File: src/rtl/imem_boot_loader.sv
// imem_boot_loader
//   Loads a program image from a byte stream into instruction memory and
//   holds the cpu core in reset until the image is complete and verified.
//
//   The stream is a sequence of little-endian 32-bit words:
//     word 0      : header, N = payload word count
//     words 1..N  : payload, written to BASE_ADDR + k*ADDR_STRIDE
//     final word  : checksum, sum of the payload words mod 2^32
//
// Ports
//   clock            rising-edge system clock
//   reset_n          synchronous active-low reset
//   in_data          stream byte
//   in_valid         stream byte present
//   in_ready         loader can take a byte (combinational from state)
//   reload           one-cycle pulse: restart the load, core back in reset
//   im_write_enable  one-cycle instruction memory write strobe
//   im_write_address instruction memory write address (held between writes)
//   im_write_data    instruction memory write data (held between writes)
//   core_reset_n     active-low reset to the cpu core, released on success
//   load_done        image loaded and checksum matched (sticky)
//   load_error       header too large or checksum mismatch (sticky)
//   words_loaded     count of payload words written, saturating
module imem_boot_loader #(
  parameter int unsigned ADDR_W      = 32,
  parameter int unsigned DATA_W      = 32,
  parameter int unsigned BASE_ADDR   = 0,
  parameter int unsigned ADDR_STRIDE = 1,
  parameter int unsigned MAX_WORDS   = 1024
) (
  input  logic              clock,
  input  logic              reset_n,
  input  logic [7:0]        in_data,
  input  logic              in_valid,
  output logic              in_ready,
  input  logic              reload,
  output logic              im_write_enable,
  output logic [ADDR_W-1:0] im_write_address,
  output logic [DATA_W-1:0] im_write_data,
  output logic              core_reset_n,
  output logic              load_done,
  output logic              load_error,
  output logic [15:0]       words_loaded
);

  localparam logic [ADDR_W-1:0] BASE   = ADDR_W'(BASE_ADDR);
  localparam logic [ADDR_W-1:0] STRIDE = ADDR_W'(ADDR_STRIDE);
  localparam logic [31:0]       MAX_N  = 32'(MAX_WORDS);

  typedef enum logic [2:0] {
    HDR,
    DATA,
    CSUM,
    DONE,
    ERROR
  } state_t;

  state_t              state_reg, state_next;
  logic [1:0]          byte_idx_reg, byte_idx_next;
  // The first three bytes of a word, shifted in from the top so that the
  // earliest byte ends up in bits [7:0] when the fourth byte arrives.
  logic [DATA_W-9:0]   shift_reg, shift_next;
  logic [31:0]         remaining_reg, remaining_next;
  logic [ADDR_W-1:0]   wr_ptr_reg, wr_ptr_next;
  logic [DATA_W-1:0]   csum_reg, csum_next;
  logic                we_reg, we_next;
  logic [ADDR_W-1:0]   addr_reg, addr_next;
  logic [DATA_W-1:0]   data_reg, data_next;
  logic                core_rst_n_reg, core_rst_n_next;
  logic                done_reg, done_next;
  logic                error_reg, error_next;
  logic [15:0]         wl_reg, wl_next;

  logic                accept;
  logic                word_done;
  logic [DATA_W-1:0]   word;

  // in_ready depends on state only, never on in_valid.
  assign in_ready  = (state_reg == HDR) || (state_reg == DATA) || (state_reg == CSUM);
  assign accept    = in_valid && in_ready;
  assign word_done = accept && (byte_idx_reg == 2'd3);
  assign word      = {in_data, shift_reg};

  always_ff @(posedge clock) begin
    if (!reset_n) begin
      state_reg      <= HDR;
      byte_idx_reg   <= '0;
      shift_reg      <= '0;
      remaining_reg  <= '0;
      wr_ptr_reg     <= BASE;
      csum_reg       <= '0;
      we_reg         <= 1'b0;
      addr_reg       <= '0;
      data_reg       <= '0;
      core_rst_n_reg <= 1'b0;
      done_reg       <= 1'b0;
      error_reg      <= 1'b0;
      wl_reg         <= '0;
    end else begin
      state_reg      <= state_next;
      byte_idx_reg   <= byte_idx_next;
      shift_reg      <= shift_next;
      remaining_reg  <= remaining_next;
      wr_ptr_reg     <= wr_ptr_next;
      csum_reg       <= csum_next;
      we_reg         <= we_next;
      addr_reg       <= addr_next;
      data_reg       <= data_next;
      core_rst_n_reg <= core_rst_n_next;
      done_reg       <= done_next;
      error_reg      <= error_next;
      wl_reg         <= wl_next;
    end
  end

  always_comb begin
    state_next      = state_reg;
    byte_idx_next   = byte_idx_reg;
    shift_next      = shift_reg;
    remaining_next  = remaining_reg;
    wr_ptr_next     = wr_ptr_reg;
    csum_next       = csum_reg;
    we_next         = 1'b0;
    addr_next       = addr_reg;
    data_next       = data_reg;
    core_rst_n_next = core_rst_n_reg;
    done_next       = done_reg;
    error_next      = error_reg;
    wl_next         = wl_reg;

    if (reload) begin
      // A byte or write coinciding with reload is dropped on purpose.
      state_next      = HDR;
      byte_idx_next   = '0;
      csum_next       = '0;
      wr_ptr_next     = BASE;
      core_rst_n_next = 1'b0;
      done_next       = 1'b0;
      error_next      = 1'b0;
      wl_next         = '0;
    end else if (accept) begin
      byte_idx_next = byte_idx_reg + 2'd1;
      shift_next    = {in_data, shift_reg[DATA_W-9:8]};
      if (word_done) begin
        case (state_reg)
          HDR: begin
            wr_ptr_next = BASE;
            csum_next   = '0;
            if (word > MAX_N) begin
              state_next = ERROR;
              error_next = 1'b1;
            end else if (word == '0) begin
              state_next = CSUM;
            end else begin
              state_next     = DATA;
              remaining_next = word;
            end
          end
          DATA: begin
            we_next        = 1'b1;
            addr_next      = wr_ptr_reg;
            data_next      = word;
            wr_ptr_next    = wr_ptr_reg + STRIDE;
            csum_next      = csum_reg + word;
            remaining_next = remaining_reg - 32'd1;
            if (wl_reg != 16'hFFFF) begin
              wl_next = wl_reg + 16'd1;
            end
            if (remaining_reg == 32'd1) begin
              state_next = CSUM;
            end
          end
          CSUM: begin
            if (word == csum_reg) begin
              state_next      = DONE;
              done_next       = 1'b1;
              core_rst_n_next = 1'b1;
            end else begin
              state_next = ERROR;
              error_next = 1'b1;
            end
          end
          default: begin
            state_next = state_reg;
          end
        endcase
      end
    end
  end

  assign im_write_enable  = we_reg;
  assign im_write_address = addr_reg;
  assign im_write_data    = data_reg;
  assign core_reset_n     = core_rst_n_reg;
  assign load_done        = done_reg;
  assign load_error       = error_reg;
  assign words_loaded     = wl_reg;

endmodule

File: config.mk
export PLATFORM = ihp-sg13g2
export DESIGN_NAME = imem_boot_loader
export DESIGN_NICKNAME = d
export VERILOG_FILES = /design/src/rtl/imem_boot_loader.sv
export SDC_FILE = /design/constraint.sdc
export NUM_CORES = 1
export LEC_CHECK = 0
export ABC_CLOCK_PERIOD_IN_PS = 1900
export BUFFER_PORTS_ARGS = -buffer_cell sg13g2_buf_1
export CORE_ASPECT_RATIO = 1.25
export CORE_MARGIN = 20
export CORE_UTILIZATION = 30
export DETAILED_ROUTE_END_ITERATION = 10
export GPL_TIMING_DRIVEN = 0
export PLACE_DENSITY_LB_ADDON = 0.3
export SYNTH_ARGS = -nofsm -noshare
export SYNTH_HDL_FRONTEND = slang
export SYNTH_SLANG_ARGS = --single-unit
File: constraint.sdc
create_clock -name clock -period 1.9 [get_ports clock]
set_input_delay 0.095 -clock clock [delete_from_list [all_inputs] [get_ports clock]]
set_output_delay 0.095 -clock clock [all_outputs]
set_load 0.02 [all_outputs]
==> After elaboration in Yosys (flattened, before gate mapping) <==
Index checks and enable logic that the tools add are counted.
Widths: inputs -> output; s select.
{ "classes": {"n_mul": 0, "shifts": 0, "magnitude_cmp": 1, "n_div": 0, "reduce_logical": 19, "addsub": 5, "n_bitwise": 4, "eq_ne": 11, "n_mux": 14} }
{ "ops": {"columns": ["cell", "n"], "rows": [
  ["$pmux 32 s2", 3],
  ["$mux 32", 2],
  ["$add 32x1->32 const B", 1],
  ["$add 32x32->32", 1],
  ["$eq 32x1->1 const B", 1],
  ["$eq 32x32->1", 1],
  ["$gt 32x11->1 const B", 1],
  ["$logic_not 32->1", 1],
  ["$sub 32x1->32 const B", 1],
  ["$add 16x1->16 const B", 1],
  ["$ne 16x16->1 const B", 1],
  ["$reduce_and 4->1", 4],
  ["$mux 3", 3],
  ["$pmux 3 s3", 1],
  ["$ne 2x2->1 const B", 3],
  ["$reduce_and 6->1", 1],
  ["$reduce_and 5->1", 1],
  ["$ne 2x1->1 const B", 2],
  ["$not 1->1", 4],
  ["$reduce_bool 2->1", 2],
  ["$reduce_or 4->1", 1],
  ["$eq 3x1->1 const B", 1],
  ["$eq 3x2->1 const B", 1],
  ["$logic_not 3->1", 1],
  ["other kinds (11)", 15]
]} }
{ "word_totals": {"output_inout_bits": 85, "romBits": 0, "latch_bits": 0, "n_memories": 0, "regBits": 208, "elab_cells": 66, "in_bits": 12, "ramBits": 0} }

==> Depth between registers and ports, before layout <==
Gate-level depths: netlist of the first run.
{ "depth": {"depth_word": 7, "mapped_depth": 15, "mapped_depth_nobuf": 11} }

==> Worst setup path after synthesis of the first run <==
No wires, ideal clock.
{ "synth_path": {"kind": "flip-flop to flip-flop", "start": "register wr_ptr_reg[2]", "end": "register wr_ptr_reg[30]", "setup_ps": 124, "path_stages_with_launch": 12, "period_less_slack_ps": 1755, "t_required_ps": 1776, "setup_slack_ps": 145, "n_path_buf": 1, "arrival_time_ps": 1631, "cell_sequence": "dfrbpq_1 -> and2_2 -> nand4_1 -> nor4_2 -> and4_1 -> buf_8 -> nand2_2 -> nor4_2 -> nand3_1 -> a21o_1 -> a21oi_1 -> nor2_1"} }
{ "synth_between": {"elab_chain_len": 2} }
{ "synth_rtl": {"columns": ["element", "line_no", "source"], "rows": [
  ["start, declared", "64", "logic [ADDR_W-1:0] wr_ptr_reg, wr_ptr_next;"],
  ["start signal, assigned", "104", "wr_ptr_reg <= wr_ptr_next;"],
  ["$add 32x1->32", "163", "wr_ptr_next = wr_ptr_reg + STRIDE;"],
  ["$pmux 32 s2", "145", "case (state_reg)"]
]} }
Every way passes these cells.
A chain may end at the register's enable or synchronous reset.

==> Worst setup path in the final report of the first run <==
{ "layout_path": {"start": "register shift_reg[1]", "end": "register csum_reg[26]"} }
{ "layout_between": {"elab_chain_len": 2} }
{ "layout_rtl": {"columns": ["element", "line_no", "source"], "rows": [
  ["start, declared", "62", "logic [DATA_W-9:0] shift_reg, shift_next;"],
  ["start signal, assigned", "102", "shift_reg <= shift_next;"],
  ["$add 32x32->32", "164", "csum_next = csum_reg + word;"],
  ["$pmux 32 s2", "145", null],
  ["end signal, assigned", "105", "csum_reg <= csum_next;"],
  ["end, declared", "65", "logic [DATA_W-1:0] csum_reg, csum_next;"]
]} }
Every way passes these cells.

==> results of run 1 <==
logic make-up after synthesis:
| kind of cell | count (synthesis) | synth area share [%] |
|---|---|---|
| other | 1 | 0.03255 |
| buffers and inverters | 207 | 7.007 |
| muxes | 22 | 1.790 |
| xor gates and xnor gates | 72 | 4.688 |
| DFF | 208 | 45.71 |
| and+or+nand+nor | 578 | 22.36 |
| AOI/OAI and AO/OA | 423 | 18.42 |
cells in the final DEF (no fill, tap or decap), types with 6 or more instances in the layout:
cell type,synthesis,routed
nand3b_1,14,14
xnor2_1,37,37
buf_16,0,47
nor3_2,2,10
inv_1,51,46
and2_1,42,38
a21o_1,29,28
nor2_2,2,14
nand2b_1,17,15
a21oi_1,148,132
nor4_1,23,14
xor2_1,35,35
a21oi_2,4,20
and3_1,7,6
dfrbpq_2,0,20
tiehi,1,208
nor3_1,35,27
o21ai_1,195,195
or2_1,18,18
nand3_1,46,46
buf_4,8,14
nor2_1,148,136
buf_2,16,23
nand2_1,169,161
dfrbpq_1,208,188
nor4_2,4,13
a22oi_1,31,31
buf_8,4,32
nand2_2,2,10
buf_1,128,374
nand4_1,24,24
mux2_1,22,22
or3_1,10,10
a221oi_1,15,15
final cells by class:
cell class              count  area share, %
flip-flops and latches    208          35.37
clock buffers              33          5.178
tie cells                 208          5.222
repair buffers            327          10.91
plain buffers             130          4.713
inverters                  51         0.9916
multi-input cells        1095          37.62
metal layers:
metal	routed length, um	global-route usage, %	up-vias
Metal1	-	-	6216
Metal2	32360	20.99	5642
Metal3	22540	10.60	625
Metal4	5290	1.014	12
Metal5	117	0	-
path summary, 6_finish.rpt:
path | from | end | slack [ns] | cells after the start
worst max-delay path | shift_reg[1] | csum_reg[26] | -0.1 | 14
worst min-delay path | reset_n | remaining_reg[31] | 0.14 | 4
worst max register to register | shift_reg[1] | csum_reg[26] | -0.1 | 14
worst min register to register | im_write_address[15] | im_write_address[15] | 0.30 | 2
what timing repair did:
item / in CTS / in global routing
pin swaps: 49 / 106
setup buffers: 98 / 74
endpoints found under the setup margin: 80 / 88
resized for setup: 102 / 135
per-stage QoR:
step	TNS [ns]	utilization, %
4_1_cts	-0.8625	38.22
5_1_grt	-4.250	39.78
3_5_place_dp	-35.16	34.51
6_report	-0.5965	39.78
3_3_place_gp	-17.91	33.62
2_1_floorplan	0	-
where the power goes:
part           internal, uW  switching [uW]
logic                   103             238
registers              5950            10.1
clock network          2530            1370
tightest hold or removal path, delay by kind of cell:
kind | cells | cell delay [ns]
buf+inv | 2 | 0.19
compound gates | 2 | 0.08
==> run_results.csv, run 1 <==
group,metric,value,unit
cells_and_area,final_cells,2052,
routing,post_drt_wl_per_cell,29.39,um
run_status,failed_checks,"setup timing",
grt,antenna_found_initial,0,
sta,fin_crit,1.996,ns
grt,grt_max_degree,9,
logic_synthesis,yosysWarnings,1,
sta,finalMaxSlewViolations,0,
cells_and_area,finalNetCount,2064,
worst_hold_path,hp-class,"input port to flip-flop",
critical_path,worstSetupPathType,"flip-flop to flip-flop",
clocking,holdBufCountCts,0,
place,dp_cells,1895,
sta,hold_viol,0,
sta,tightest_slew,0.3067,ns
cells_and_area,fillers,4605,
routing,ant_nets,0,
grt,grt_pass1_vias,11660,
clocking,cts.path.max_buffers,3,
cells_and_area,syn_to_final_growth,29.67,%
critical_path,cp.arrival,2.14,ns
run_status,status,"finished with violations",
grt,grt_overflow,0,
pwr,max-vdd-ir-drop,6.072,mV
routing,firstDrtPassIters,5,
clocking,clock-sinks,208,
logic_synthesis,ys_top_cells_by_count,"dfrbpq_1 (208), o21ai_1 (195), nand2_1 (169), a21oi_1 (148), nor2_1 (148)",
sta,setup_viol,16,
cells_and_area,final_area,0.02891,mm2
floorplanning,die_h,344.8,um
critical_path,path_buf_inv,3,
routing,viasPerCell,6.089,
floorplanning,coreArea,0.07267,mm2
place,dpl_cell_area,0.02508,mm2
critical_path,crit_fanout,6,
clocking,cts_tree,"built",
floorplanning,dieArea,0.09786,mm2
critical_path,cp-end-kind,"flip-flop",
place,io_buffer_count,87,
clocking,clk_pin_slew,0.03,ns
cells_and_area,regArea,0.01023,mm2
clocking,cts_made_buffers,31,
cells_and_area,multiInputGateArea,0.01088,mm2
place,routabilityCongestion,0.4849,
critical_path,crit_path_top_delay_cell,"dfrbpq_2",
cells_and_area,drive_above_1_share,10.67,%
logic_synthesis,synth_top_area_share,45.71,%
critical_path,critPathRequiredTime,2.04,ns
logic_synthesis,synthCells,1511,
sta,max_freq,0.5009,GHz
critical_path,crit_top_cell,"o21ai_1",
logic_synthesis,ys.flop_type,"dfrbpq_1",
pwr,p_total,10200,uW
logic_synthesis,syn-cell-area,0.02230,mm2
place,hpwl,45.62,mm
logic_synthesis,synthTopCellsByArea,"dfrbpq_1 (46%), o21ai_1 (7.9%), a21oi_1 (6.0%)",
critical_path,crit_chain,"buf_16, a22oi_1, o21ai_1, buf_2, a221oi_1, or3_1, a21o_1, buf_8, o21ai_1, o21ai_1, a21oi_2, xnor2_1, o21ai_1, mux2_1",
critical_path,cp-start-kind,"flip-flop",
run,drv_cap,0,
clocking,cts-root-buf,"buf_16",
clocking,clock_latency,0.26,ns
routing,drtIter0Drc,1034,
grt,grt_pass1_wl,87.55,mm
grt,grtUsageTotal,7.830,%
sta,layout_setup_ws,-0.09636,ns
sta,fanout_violations,0,
routing,routed_wl,60.32,mm
logic_synthesis,synth.most_common_cell,"dfrbpq_1",
logic_synthesis,ys_seq_elements,208,
sta,fin_skew,0.01482,ns
routing,post-route-drc-count,0,
sta,slew_headroom,87.77,%
logic_synthesis,syn_avg_cell_area,14.76,um2
routing,num_vias,12500,
sta,rsz0062_at_grt,"yes",
pwr,leakagePower,2.883,uW
cells_and_area,diodes,0,
floorplanning,start_util,30.68,%
logic_synthesis,seq_area_frac_synth,45.71,%
floorplanning,tap_cells,0,
floorplanning,die_x,283.8,um
floorplanning,io_pins,97,
sta,fin_hold_ws,0.1388,ns
sta,timing.final.crit_share,105.1,%
critical_path,path_delay_family,"compound AO/OA/AOI/OAI gates",
logic_synthesis,synth_cell_type_count,37,
floorplanning,fp-row-count,79,
critical_path,cpPeakStageDelay,0.20,ns
clocking,htreeDepth,2,
logic_synthesis,yosysTopAreaCell,"dfrbpq_1",
pwr,power_density,352.9,mW/mm2
place,pre_cts_ws,-0.7711,ns
(Power assumes the default switching activity.)
==> run 2, diff against run 1 <==
CAP_MARGIN = 10   (was default)
CORE_UTILIZATION = 61   (was 30)
==> run_results.csv, run 2 (same netlist as run 1, synthesis figures left out) <==
group,metric,value,unit
run_status,status,"finished with violations",
run_status,failed_checks,"setup timing",
cells_and_area,syn_to_final_growth,27.62,%
clocking,cts.path.max_buffers,3,
cells_and_area,fillers,1364,
worst_hold_path,min_to,"im_write_data[25]",
sta,layout_setup_ws,-0.2680,ns
critical_path,path_delay_family,"simple AND/OR/NAND/NOR gates",
grt,grt_max_degree,11,
clocking,cts_tree,"built",
worst_hold_path,whs_path_depth,3,
clocking,clock_latency,0.31,ns
floorplanning,coreArea,0.03543,mm2
critical_path,reg2regPathDepth,17,
critical_path,rr_endpoint,"state_reg[0]",
sta,slew_headroom,86.81,%
sta,max_freq,0.4613,GHz
pwr,p_switching,1570,uW
routing,viasPerCell,6.612,
clocking,clk_pin_slew,0.03,ns
place,hpwl,40.88,mm
sta,setup_viol,41,
routing,post-route-drc-count,0,
pwr,combinationalPowerShare,3.6,%
critical_path,cp-start-kind,"flip-flop",
critical_path,path_buf_inv,11,
clocking,htreeDepth,2,
pwr,p_seq_share,59.9,%
critical_path,worstSetupPathType,"flip-flop to flip-flop",
floorplanning,die_h,253.7,um
place,io_buffer_count,87,
critical_path,crit_chain,"buf_8, nor4_2, nand4_1, nor4_2, nand3b_1, buf_1, buf_1, buf_1, buf_1, buf_1, buf_2, buf_2, buf_1, buf_1, buf_1, a21o_1, a21oi_1",
clocking,holdBufCountCts,0,
worst_hold_path,hp-class,"input port to flip-flop",
pwr,power_density,349.5,mW/mm2
routing,num_vias,13590,
critical_path,critPathRequiredTime,2.08,ns
grt,antenna_found_initial,0,
grt,grt_pass1_vias,11890,
floorplanning,fp-row-count,55,
routing,post_drt_wl_per_cell,29.95,um
routing,drtIter0Drc,1659,
clocking,cts_made_buffers,31,
pwr,p_total,9945,uW
grt,grt_overflow,0,
routing,routed_wl,61.56,mm
sta,fin_skew,0.01278,ns
critical_path,reg2reg_setup_slack,-0.27,ns
cells_and_area,final_cell_mix,"buf_1 (375), tiehi (208), o21ai_1 (195), dfrbpq_1 (189), nand2_1 (166)",
critical_path,crit_path_top_delay_cell,"nor4_2",
floorplanning,start_util,62.93,%
cells_and_area,layout_commonest_cell,"buf_1",
sta,rsz0062_at_grt,"yes",
sta,fin_tns_setup,-4.032,ns
critical_path,cp-end-kind,"flip-flop",
sta,tightest_slew,0.3308,ns
place,routabilityCongestion,0.4929,
cells_and_area,drive_above_1_share,10.22,%
sta,fin_crit,2.168,ns
cells_and_area,final_area,0.02845,mm2
floorplanning,die_x,211.0,um
cells_and_area,finalNetCount,2067,
place,dpl_cell_area,0.02507,mm2
cells_and_area,diodes,0,
critical_path,cp.arrival,2.34,ns
grt,grt_pass1_wl,86.04,mm
critical_path,cpPeakStageDelay,0.26,ns
sta,timing.final.crit_share,114.1,%
sta,fin_hold_ws,0.07897,ns
critical_path,crit_top_cell,"buf_1",
floorplanning,io_pins,97,
clocking,cts-root-buf,"buf_8",
sta,fanout_violations,0,
sta,hold_viol,0,
grt,grtUsageTotal,13.86,%
routing,firstDrtPassIters,5,
worst_hold_path,hp-start,"in_data[1]",
routing,ant_nets,0,
pwr,leakagePower,0.6443,uW
floorplanning,tap_cells,0,
pwr,intPower,8375,uW
critical_path,path_depth,17,
clocking,clock-sinks,208,
run,drv_cap,0,
floorplanning,dieArea,0.05354,mm2
cells_and_area,regArea,0.01022,mm2
pwr,max-vdd-ir-drop,5.071,mV
critical_path,crit_fanout,8,
pwr,clkPwrFrac,36.5,%
sta,finalMaxSlewViolations,0,
cells_and_area,multiInputGateArea,0.01083,mm2
pwr,swShare,15.78,%
critical_path,rr_startpoint,"shift_reg[18]",
run 2: timing repair:
action / in CTS / in global routing
endpoints found under the hold margin: 0 / 0
pin swaps: 46 / 96
setup buffers: 100 / 81
endpoints found under the setup margin: 78 / 104
resized for setup: 107 / 101
run 2: tightest hold or removal path, delay by kind of cell:
family | cells | cell delay [ns]
buffers and inverters | 1 | 0.14
and+or+nand+nor | 1 | 0.06
AOI/OAI and AO/OA | 1 | 0.05
run 2: routing by layer:
layer / wire length, um / vias up / share of wire [%] / global-route usage [%]
Metal4: 10780 / 49 / 18 / 3.007
Metal2: 28700 / 6129 / 47 / 37.29
Metal3: 21850 / 1171 / 35 / 17.70
Metal1: - / 6238 / - / -
Metal5: 218 / - / 0.35 / 0
run 2: final cells by class:
| class | instances | share of cell area (%) |
|---|---|---|
| Buffer | 129 | 4.298 |
| Clock buffer | 33 | 4.878 |
| Inverter | 51 | 1.014 |
| Multi-Input combinational cell | 1095 | 38.06 |
| Sequential cell | 208 | 35.93 |
| Tie cell | 208 | 5.305 |
| Timing Repair Buffer | 331 | 10.51 |
run 2: power groups by stage:
| stage | clock, uW | sequential (uW) | combinational (uW) |
|---|---|---|---|
| CTS | 3600 | 5960 | 314 |
| global placement | 0 | 6000 | 272 |
| global route | 3750 | 5960 | 384 |
| floorplan | 0 | 6000 | 199 |
| detailed placement | 0 | 6000 | 299 |
| finish | 3630 | 5960 | 358 |
run 2: through the flow:
stage               cells  utilization [%]  worst slack (ns)
floorplan            1718                -            0.1451
global placement     1805            68.96           -0.2280
detailed placement   1893            70.76           -0.6477
CTS                  2010            77.97        0.00004241
global route         2055            80.32           -0.3359
finish               2055            80.32           -0.2680
run 2: worst max path at each step:
stage	from	end	slack, ns
after floorplan	wr_ptr_reg[2]	wr_ptr_reg[30]	0.15
after global placement	state_reg[2]	csum_reg[4]	-0.23
after detailed placement	state_reg[2]	csum_reg[4]	-0.65
after CTS	shift_reg[9]	csum_reg[31]	0.00004
after global routing	shift_reg[18]	state_reg[0]	-0.34
final	shift_reg[18]	state_reg[0]	-0.27
==> run 3, diff against run 2 <==
SETUP_SLACK_MARGIN = 0.2   (was default)
==> run_results.csv, run 3 (same netlist as run 1, synthesis figures left out) <==
group,metric,value,unit
run_status,status,"finished with violations",
run_status,failed_checks,"setup timing",
clocking,cts_made_buffers,31,
clocking,clock-sinks,208,
critical_path,crit_path_top_delay_cell,"a221oi_1",
grt,grt_overflow,0,
clocking,clock_latency,0.32,ns
place,pre_cts_ws,-0.6348,ns
critical_path,cpPeakStageDelay,0.24,ns
critical_path,reg2reg_setup_slack,-0.51,ns
sta,timing.final.crit_share,126.7,%
sta,hold_viol,0,
routing,routed_wl,75.11,mm
critical_path,cp-start-kind,"flip-flop",
floorplanning,io_pins,97,
sta,fanout_violations,0,
routing,num_vias,15340,
cells_and_area,fillers,1063,
critical_path,reg2regPathDepth,14,
cells_and_area,syn_to_final_growth,34.98,%
critical_path,worstSetupPathType,"flip-flop to flip-flop",
grt,grt_pass1_vias,13080,
floorplanning,dieArea,0.05354,mm2
critical_path,cp-end-kind,"flip-flop",
place,routabilityCongestion,0.5261,
floorplanning,die_h,253.7,um
sta,fin_crit,2.408,ns
critical_path,crit_path_end,"csum_reg[31]",
clocking,htreeDepth,2,
clocking,clk_pin_slew,0.03,ns
pwr,power_density,334.1,mW/mm2
routing,firstDrtPassIters,5,
cells_and_area,finalNetCount,2162,
floorplanning,start_util,62.93,%
grt,grtUsageTotal,15.80,%
critical_path,path_delay_family,"compound AO/OA/AOI/OAI gates",
worst_hold_path,hp-class,"input port to flip-flop",
critical_path,startpoint,"shift_reg[12]",
critical_path,cp.arrival,2.57,ns
sta,fin_skew,0.01682,ns
pwr,p_total,10050,uW
pwr,max-vdd-ir-drop,7.125,mV
critical_path,crit_chain,"buf_2, xnor2_1, nor4_2, a221oi_1, a21o_1, a21o_1, buf_8, a221oi_1, a21oi_2, nand3_1, nand4_1, buf_2, nand4_1, nand4_1",
critical_path,rr_startpoint,"shift_reg[12]",
routing,post-route-drc-count,0,
sta,fin_hold_ws,0.02305,ns
grt,antenna_found_initial,0,
grt,grt_max_degree,9,
grt,grt_pass1_wl,97.84,mm
critical_path,crit_top_cell,"nand4_1",
floorplanning,tap_cells,0,
routing,viasPerCell,7.133,
sta,slew_headroom,86.20,%
sta,tightest_slew,0.3461,ns
sta,max_freq,0.4153,GHz
cells_and_area,diodes,0,
floorplanning,coreArea,0.03543,mm2
critical_path,rr_endpoint,"csum_reg[31]",
cells_and_area,drive_above_1_share,13.91,%
floorplanning,fp-row-count,55,
routing,drtIter0Drc,2187,
place,io_buffer_count,87,
run,drv_cap,0,
worst_hold_path,whs_path_depth,3,
clocking,cts.path.max_buffers,3,
routing,ant_nets,0,
cells_and_area,final_cell_mix,"buf_1 (400), tiehi (208), o21ai_1 (195), dfrbpq_1 (189), nand2_1 (161)",
floorplanning,die_x,211.0,um
sta,setup_viol,59,
sta,finalMaxSlewViolations,0,
critical_path,path_depth,14,
routing,post_drt_wl_per_cell,34.94,um
critical_path,crit_fanout,7,
critical_path,critPathRequiredTime,2.06,ns
sta,rsz0062_at_grt,"yes",
cells_and_area,utilization,84.95,%
place,hpwl,41.15,mm
critical_path,path_buf_inv,3,
clocking,cts-root-buf,"buf_8",
cells_and_area,layout_commonest_cell,"buf_1",
pwr,leakagePower,0.6160,uW
sta,layout_setup_ws,-0.5079,ns
clocking,cts_tree,"built",
run 3: cell types whose count changed in the layout (fill, tap and decap cells not counted), moves of 5 or more:
cell     previous run  this run
nand2_1           166       161
buf_4               7        16
buf_8              37        45
a21oi_1           138       126
nand2_2             5        10
buf_16             34        48
a21oi_2            14        26
buf_2              40        77
buf_1             375       400
run 3: repair_timing:
item                                    4_1_cts  5_1_grt
hold endpoints to repair                      2        0
setup buffers                               170       50
hold buffers                                  2        0
endpoints found under the setup margin      135      140
resized for setup                           198      124
pin swaps                                   104      111
run 3: cell type report:
type / count / area, um2 / share of cell area [%]
Clock buffer: 33 / 1388 / 4.612
Inverter: 51 / 292.1 / 0.9707
Tie cell: 208 / 1510 / 5.016
Buffer: 156 / 1831 / 6.083
Timing Repair Buffer: 399 / 3886 / 12.91
Sequential cell: 208 / 10220 / 33.97
Multi-Input combinational cell: 1095 / 10960 / 36.43
run 3: layer usage:
| metal | part of all wire [%] | GRT usage [%] | vias up | wire length (um) |
|---|---|---|---|---|
| Metal1 | - | - | 6410 | - |
| Metal2 | 41 | 40.42 | 6869 | 31040 |
| Metal3 | 37 | 21.09 | 1947 | 27620 |
| Metal4 | 21 | 4.384 | 110 | 16030 |
| Metal5 | 0.56 | 0 | - | 420 |
run 3: power by group:
part           total [uW]  switching, uW  internal, uW
combinational         407            289           118
clock                3690           1370          2320
sequential           5960           6.28          5950
run 3: worst min-delay path by stage:
| stage | start | slack, ns | end |
|---|---|---|---|
| floorplan | in_valid | 0.27 | byte_idx_reg[1] |
| global placement | load_error | 0.29 | load_error |
| detailed placement | remaining_reg[20] | 0.30 | remaining_reg[20] |
| CTS | in_data[6] | 0.008 | im_write_data[30] |
| global route | in_data[6] | 0.04 | im_write_data[30] |
| finish | in_data[6] | 0.02 | im_write_data[30] |
run 3: tightest hold or removal path, cell delays in order:
cell and delay (ns):
buf_1 0.10, nand2_1 0.05, a21oi_1 0.05
run 3: per-stage QoR:
stage | cell area [um2] | instances | TNS (ns)
floorplan | 23800 | 1718 | 0
global placement | 24430 | 1805 | -9.208
detailed placement | 25080 | 1895 | -22.78
CTS | 28910 | 2100 | -0.3759
global route | 30090 | 2150 | -13.35
finish | 30090 | 2150 | -10.83
